==> src/rtl/wave_display_multi.sv <==
// wave_display_multi: overlays NUM_CH sample traces in one display window.
// Stage 0 forms the RAM address from the pixel column.
// Stage 1 compares each scaled sample against the row, using the RAM data.
// Stage 2 registers the window flag and the colour of the lowest-index hit.
module wave_display_multi #(
  parameter int                     NUM_CH      = 2,
  parameter int                     SAMPLE_W    = 8,
  parameter int                     ADDR_W      = 9,
  parameter int                     X_START     = 256,
  parameter int                     SCALE_SHIFT = 1,
  parameter int                     Y_OFFSET    = 32,
  parameter logic [NUM_CH*24-1:0]   CH_COLORS   = {24'hFFFFFF, 24'h00FF00},
  parameter logic [23:0]            BG_COLOR    = 24'h000000
) (
  input  logic                         clk,
  input  logic                         reset,
  input  logic [10:0]                  x,
  input  logic [9:0]                   y,
  input  logic                         valid,
  input  logic                         read_index,
  input  logic                         freeze,
  input  logic [NUM_CH-1:0]            channel_enable,
  input  logic [NUM_CH*SAMPLE_W-1:0]   read_values,
  output logic [ADDR_W-1:0]            read_address,
  output logic                         valid_pixel,
  output logic [7:0]                   r,
  output logic [7:0]                   g,
  output logic [7:0]                   b
);

  localparam int COL_W = ADDR_W - 1;
  localparam int WIN_W = 1 << ADDR_W;
  localparam int WIN_H = 1 << (SAMPLE_W + 1);

  // Stage 0 signals
  logic [31:0]          x_ext_s;
  logic [31:0]          y_ext_s;
  logic                 inwin_s;
  logic                 first_s;
  logic                 newcol_s;
  logic [COL_W-1:0]     col_s;
  logic                 bank_r;
  logic [ADDR_W-1:0]    last_addr_r;

  // Stage 1 registers and compute
  logic                 valid_s1_r;
  logic                 inwin_s1_r;
  logic                 newcol_s1_r;
  logic                 first_s1_r;
  logic [SAMPLE_W-1:0]  ycmp_s1_r;
  logic [SAMPLE_W-1:0]  prev_r    [NUM_CH];
  logic [SAMPLE_W-1:0]  cur_s     [NUM_CH];
  logic [SAMPLE_W-1:0]  ref_val_s [NUM_CH];
  logic [SAMPLE_W-1:0]  lo_s      [NUM_CH];
  logic [SAMPLE_W-1:0]  hi_s      [NUM_CH];
  logic [NUM_CH-1:0]    hit_s;
  logic [23:0]          color_s;
  logic                 pix_on_s;

  // Window test, column address and new-column detection for the incoming pixel
  always_comb begin
    x_ext_s  = {21'd0, x};
    y_ext_s  = {22'd0, y};
    inwin_s  = (x_ext_s >= 32'(X_START)) &&
               (x_ext_s < 32'(X_START + WIN_W)) &&
               (y_ext_s < 32'(WIN_H));
    col_s    = COL_W'((x_ext_s - 32'(X_START)) >> 1);
    first_s  = (x == 11'(X_START));
    if (inwin_s) begin
      read_address = {bank_r, col_s};
    end else begin
      read_address = {ADDR_W{1'b0}};
    end
    newcol_s = inwin_s && (first_s || (read_address != last_addr_r));
  end

  // Bank latch: sampled only at the first pixel of a frame, held while frozen
  always_ff @(posedge clk or posedge reset) begin
    if (reset) begin
      bank_r <= 1'b0;
    end else if (valid && (x == 11'd0) && (y == 10'd0) && !freeze) begin
      bank_r <= read_index;
    end
  end

  // Remember the last in-window address so a column change can be spotted
  always_ff @(posedge clk or posedge reset) begin
    if (reset) begin
      last_addr_r <= {ADDR_W{1'b0}};
    end else if (valid && inwin_s) begin
      last_addr_r <= read_address;
    end
  end

  // Stage 1 pipeline registers, aligned with the RAM read data
  always_ff @(posedge clk or posedge reset) begin
    if (reset) begin
      valid_s1_r  <= 1'b0;
      inwin_s1_r  <= 1'b0;
      newcol_s1_r <= 1'b0;
      first_s1_r  <= 1'b0;
      ycmp_s1_r   <= {SAMPLE_W{1'b0}};
    end else begin
      valid_s1_r  <= valid;
      inwin_s1_r  <= inwin_s;
      newcol_s1_r <= newcol_s;
      first_s1_r  <= first_s;
      ycmp_s1_r   <= SAMPLE_W'(y >> 1);
    end
  end

  // Per-channel trace test: row lies between the previous and current sample
  always_comb begin
    hit_s = {NUM_CH{1'b0}};
    for (int i = 0; i < NUM_CH; i++) begin
      cur_s[i]     = (read_values[i*SAMPLE_W +: SAMPLE_W] >> SCALE_SHIFT) + SAMPLE_W'(Y_OFFSET);
      ref_val_s[i] = first_s1_r ? cur_s[i] : prev_r[i];
      lo_s[i]      = (ref_val_s[i] < cur_s[i]) ? ref_val_s[i] : cur_s[i];
      hi_s[i]      = (ref_val_s[i] < cur_s[i]) ? cur_s[i] : ref_val_s[i];
      hit_s[i]     = channel_enable[i] & valid_s1_r & inwin_s1_r &
                     (lo_s[i] <= ycmp_s1_r) & (ycmp_s1_r <= hi_s[i]);
    end
  end

  // Previous-sample store, advanced only on the first pixel of each column
  always_ff @(posedge clk or posedge reset) begin
    if (reset) begin
      for (int i = 0; i < NUM_CH; i++) begin
        prev_r[i] <= {SAMPLE_W{1'b0}};
      end
    end else if (valid_s1_r && newcol_s1_r) begin
      for (int i = 0; i < NUM_CH; i++) begin
        prev_r[i] <= cur_s[i];
      end
    end
  end

  // Colour pick: lowest-index hit wins, else background inside the window
  always_comb begin
    pix_on_s = valid_s1_r & inwin_s1_r;
    color_s  = pix_on_s ? BG_COLOR : 24'h000000;
    for (int i = NUM_CH - 1; i >= 0; i--) begin
      color_s = hit_s[i] ? CH_COLORS[i*24 +: 24] : color_s;
    end
  end

  // Stage 2 output registers
  always_ff @(posedge clk or posedge reset) begin
    if (reset) begin
      valid_pixel <= 1'b0;
      r           <= 8'd0;
      g           <= 8'd0;
      b           <= 8'd0;
    end else begin
      valid_pixel <= pix_on_s;
      r           <= color_s[23:16];
      g           <= color_s[15:8];
      b           <= color_s[7:0];
    end
  end

endmodule

==> config.mk <==
export PLATFORM = ihp-sg13g2
export DESIGN_NAME = wave_display_multi
export DESIGN_NICKNAME = d
export VERILOG_FILES = /design/src/rtl/wave_display_multi.sv
export SDC_FILE = /design/constraint.sdc
export NUM_CORES = 1
export LEC_CHECK = 0
export BUFFER_PORTS_ARGS = -buffer_cell sg13g2_buf_1
export CORE_MARGIN = 20
export CORE_UTILIZATION = 45
export DETAILED_ROUTE_END_ITERATION = 12
export PLACE_DENSITY_LB_ADDON = 0.08
export SYNTH_ARGS = -nofsm -noshare
export SYNTH_HDL_FRONTEND = slang
export SYNTH_SLANG_ARGS = --single-unit
==> constraint.sdc <==
create_clock -name clk -period 2.73 [get_ports clk]
set_input_delay 0.546 -clock clk [delete_from_list [all_inputs] [get_ports clk]]
set_output_delay 0.546 -clock clk [all_outputs]
set_load 0.03 [all_outputs]
Word level (Yosys, flattened, before mapping)
Cells that the tools add are included.
{"block": "op_classes", "eq_ne": 2, "muxes": 9, "n_reduce_logical": 12, "n_bitwise": 9, "add_sub_neg": 3, "n_lt_le_gt_ge": 9}
{"op": "24-bit 2-to-1 mux", "n": 2}
{"op": "8-bit 2-to-1 mux", "n": 6}
{"op": "8-bit less-or-equal comparator", "n": 4}
{"op": "7-bit by 6-bit adder with 8-bit output, second input constant", "n": 2}
{"op": "8-bit less-than comparator", "n": 2}
{"op": "11-bit by 9-bit equality test with 1-bit output, second input constant", "n": 1}
{"op": "11-bit by 9-bit >= comparator with 1-bit output, second input constant", "n": 1}
{"op": "11-bit logical NOT", "n": 1}
{"op": "11-bit by 10-bit less-than comparator with 1-bit output, second input constant", "n": 1}
{"op": "10-bit logical NOT", "n": 1}
{"op": "10-bit less-than comparator, second input constant", "n": 1}
{"op": "1-bit bitwise AND", "n": 9}
{"op": "9-bit 2-to-1 mux", "n": 1}
{"op": "9-bit != test", "n": 1}
{"op": "9-bit subtractor, second input constant", "n": 1}
{"op": "1-bit logical AND", "n": 8}
{"op": "1-bit logical NOT", "n": 1}
{"op": "1-bit logical OR", "n": 1}
{"block": "totals", "inputBits": 44, "register_bits": 63}

Depth between registers and ports, before layout
{"block": "logic_depth", "depth_word": 9, "depth_mapped": 13, "depth_no_buf": 10}

Worst setup path after synthesis
OpenSTA, ideal clock, no wires.
{"block": "synth_path", "path_kind": "input -> register", "from": "in read_values[10]", "to": "reg b[6]", "n_path_buf": 3, "slack_ns": 0.735, "arrival_time_ns": 1.874, "cell_stages": 13, "path_cell_list": "buf_2 nand2b_1 nand4_1 a21o_1 a22oi_1 buf_2 buf_2 o21ai_1 a221oi_1 and4_1 a221oi_1 a21o_1 nor2_1"}
{"block": "synth_via", "elab_chain_len": 9, "elab_cells_between_ends": 11}
{"element": "start, declared", "line": "23", "text": "input logic [NUM_CH*SAMPLE_W-1:0] read_values,"}
{"element": "7-bit by 6-bit adder with 8-bit output (*)", "line": "116", "text": "cur_s[i] = (read_values[i*SAMPLE_W +: SAMPLE_W] >> SCALE_SHIFT) + SAMPLE_W'(Y_OFFSET);"}
{"element": "8-bit 2-to-1 mux", "line": "117", "text": "ref_val_s[i] = first_s1_r ? cur_s[i] : prev_r[i];"}
{"element": "8-bit less-than comparator", "line": "118, 119"}
{"element": "8-bit 2-to-1 mux", "line": "118", "text": "lo_s[i] = (ref_val_s[i] < cur_s[i]) ? ref_val_s[i] : cur_s[i];"}
{"element": "8-bit less-or-equal comparator", "line": "121", "text": "(lo_s[i] <= ycmp_s1_r) & (ycmp_s1_r <= hi_s[i]);"}
{"element": "1-bit bitwise AND", "line": "120", "text": "hit_s[i] = channel_enable[i] & valid_s1_r & inwin_s1_r &"}
{"element": "1-bit bitwise AND (*)", "line": "121"}
{"element": "24-bit 2-to-1 mux (*) (2 in series)", "line": "143", "text": "color_s = hit_s[i] ? CH_COLORS[i*24 +: 24] : color_s;"}
{"element": "end signal, assigned", "line": "158", "text": "b <= color_s[7:0];"}
{"element": "end, declared", "line": "28", "text": "output logic [7:0] b"}
Every way passes the cells marked *; elsewhere a longest branch is shown, timed or not.
A chain may end at the register's enable or synchronous reset.

Worst setup path in the final report
{"block": "layout_path", "from": "in read_values[10]", "to": "reg g[6]"}
{"block": "layout_via", "elab_chain_len": 9, "elab_cells_between_ends": 11}
{"element": "7-bit by 6-bit adder with 8-bit output (*)", "line": "116"}
{"element": "8-bit 2-to-1 mux", "line": "117"}
{"element": "8-bit less-than comparator", "line": "118, 119"}
{"element": "8-bit 2-to-1 mux", "line": "118"}
{"element": "8-bit less-or-equal comparator", "line": "121"}
{"element": "1-bit bitwise AND", "line": "120"}
{"element": "1-bit bitwise AND (*)", "line": "121"}
{"element": "24-bit 2-to-1 mux (*) (2 in series)", "line": "143"}
{"element": "end signal, assigned", "line": "157", "text": "g <= color_s[15:8];"}
{"element": "end, declared", "line": "27", "text": "output logic [7:0] g,"}
Marks and branches as above.

==> out/results.ini <==
[run_status]
outcome = completed

[die]
die_area_um2 = 25500
num_rows = 30
io_pins = 78
die_h_um = 160
taps = 0
initial_utilization_pct = 47.7
core_um2 = 13500
die_w_um = 160

[timing]
grt_setup_unrepaired = no
finClkSkew_ps = 9.75
period_share_pct = 82.1
worstMarginPinSlew_ps = 392
fin_crit_ps = 2240
hold_viol = 0
setup_violations = 0
max-slew-margin-rel_pct = 84.4
tns_ps = 0
slew_viol_final = 0
drv_fanout = 0
max_freq_mhz = 446

[cells_and_area]
n_fill_cell = 827
drive_gt1_share_pct = 3.09
antenna_cells = 0
fin_nets = 590
finalInstanceArea_um2 = 6900
syn_to_final_growth_pct = 7.22

[clock_tree]
cts_max_path_buffers = 2
cts_setup_buffers = 0
path_clk_slew_ps = 50
cts_buffers = 9
ctsHtreeMaxLevel = 3
clock_sinks = 41
cts_tree = built
clk_latency_ps = 230
post_cts_resized = 0
ctsHoldBuffers = 0
cts_root_buf = buf_4

[drt]
drtAntennaViolNets = 0
first_pass_iters = 4
dr_wl_metal4_um = 346
remaining_drc_errors = 0
wl_metal2_um = 6450
drtIter0Drc = 180
metal3_length_um = 6550
highest_layer = Metal4
routed_wl_um = 13300
wl_per_cell_um = 24.2
vias_per_cell = 6.02
vias = 3316

[grt]
grt_use_total_pct = 7.12
grt_overflow = 0
grt_first_pass_wirelength_um = 21300
grt_pass1_vias = 3460
antenna_found_initial = 0
grt_max_degree = 9

[yosys]
synth_top_area_share_pct = 31.2
yosysSeqAreaShare_pct = 31.2
ys_ff_latch = 41
synth_ff_type = dfrbpq_1
syn_area_um2 = 6430
synth_area_leaders = dfrbpq_1, mux2_1, o21ai_1
synth_warnings = 1
yosys.area.top_type = dfrbpq_1
postSynthCellCount = 481
synth_nets = 525
yosysUniqueCellTypes = 34
avgSynthCellArea_um2 = 13.4

[placement]
placed_cell_area_um2 = 6730
dp_hpwl_um = 11100
port_buffers = 75
gp_congestion = 0.594

[critical_path]
crit_fanout = 8
cp-startpoint = read_values[10]
start_kind = input port
critical_path_buf_inv_count = 3
cp.arrival_ps = 2360
cp_common_cell = buf_1
worstSetupEndpointType = flop
crit_slowest_cell = a22oi_1
cp_slowest_stage_delay_ps = 260
critPathTopFamily = simple AND/OR/NAND/NOR gates
path_class = input port to flop
required_ps = 2850
timing.rr.start = prev_r[1]
path_cells = buf_1 -> nand2b_1 -> nand4_1 -> a21o_1 -> a22oi_1 -> buf_1 -> buf_1 -> nand3b_1 -> nand4_1 -> and4_1 -> a221oi_1 -> a21o_1 -> nand2b_1

[worst_hold_path]
hold_path_class = flop to flop
min_from = prev_r[0]

[power]
total_power_uw = 2180
p_per_area_nw_per_um2 = 316
p_leak_uw = 0.435
irDropWorstVdd_uv = 2400

[flow_run]
maxCapViolCount = 0

final timing paths:
kind / endpoint / slack [ps] / cells after the start
worst max-delay path: g[6] / 490 / 13
worst min-delay path: prev_r[0] / 320 / 2
worst max register to register: g[6] / 720 / 12
worst min register to register: prev_r[0] / 320 / 2
max in group asynchronous: prev_r[15] / 1580 / 4
min in group asynchronous: last_addr_r[7] / 600 / 2
cells in the mapped netlist, types with 2 or more instances:
cell and count:
dfrbpq_1 41, o21ai_1 41, nand2_1 39, buf_1 36, mux2_1 31, inv_1 30
nor2_1 29, nand2b_1 28, a21oi_1 25, and2_1 21, nand3_1 20, nand4_1 17
nor2b_1 17, xnor2_1 16, xor2_1 12, a221oi_1 10, a22oi_1 8, a21o_1 7
buf_2 7, nor3_1 7, nor4_1 7, buf_4 5, nand3b_1 5, or2_1 5
a21oi_2 3, and3_1 3, buf_8 3, and4_1 2
per-layer routing:
layer	GRT usage [%]	vias up
Metal1	-	1802
Metal2	16.3	1458
Metal3	12.5	56
Metal4	0.0355	0
Metal5	0	-
where the power goes:
group	switching (µW)	internal, µW
Clock	155	129
Combinational	450	384
Sequential	95.2	968
area by class of cell:
| cell class | instances | area, µm² | share of cell area [%] |
|---|---|---|---|
| multi-input cells | 359 | 3790 | 55.0 |
| flip-flops and latches | 41 | 2010 | 29.1 |
| repair buffers | 105 | 764 | 11.1 |
| inverters | 30 | 163 | 2.37 |
| clock buffers | 9 | 131 | 1.89 |
| clock inverters | 7 | 38.1 | 0.552 |
sequential cells by signal, summed over array words and instances, names as in the netlist:
| name | count |
|---|---|
| bank_r | 1 |
| inwin_s1_r | 1 |
| prev_r | 16 |
| valid_s1_r | 1 |
| b | 1 |
| last_addr_r | 9 |
| g | 1 |
| valid_pixel | 1 |
| first_s1_r | 1 |
| ycmp_s1_r | 8 |
| newcol_s1_r | 1 |
metrics by stage:
| step | setup slack, ps | instances | util (%) | hold WS [ps] |
|---|---|---|---|---|
| floorplan | 735 | 481 | - | 269 |
| global placement | 305 | 535 | 49.9 | 296 |
| detailed placement | 278 | 535 | 49.9 | 304 |
| CTS | 524 | 551 | 51.1 | 318 |
| global route | 327 | 551 | 51.1 | 344 |
| finish | 489 | 551 | 51.1 | 317 |
layout by cell type, fill, tap and decap left out, drive strengths merged, types with 16 or more instances in the layout:
cell / n
buf: 114
o21ai: 41
dfrbpq: 41
nand2: 39
inv: 37
mux2: 31
nor2: 29
nand2b: 29
a21oi: 28
and2: 21
nand3: 20
nor2b: 18
nand4: 17
xnor2: 16
kinds of logic after synthesis:
family          after synthesis  synth area share, %
buf+inv                      81                 9.81
flops                        41                 31.2
compound gates               94                 15.0
simple gates                206                 28.9
xor+xnor                     28                 6.32
mux                          31                 8.74
tightest hold or removal path: stages (launching register included):
cell	delay [ps]
dfrbpq_1	200
nand2_1	40
o21ai_1	40
Power figures use the tool's default switching activity.
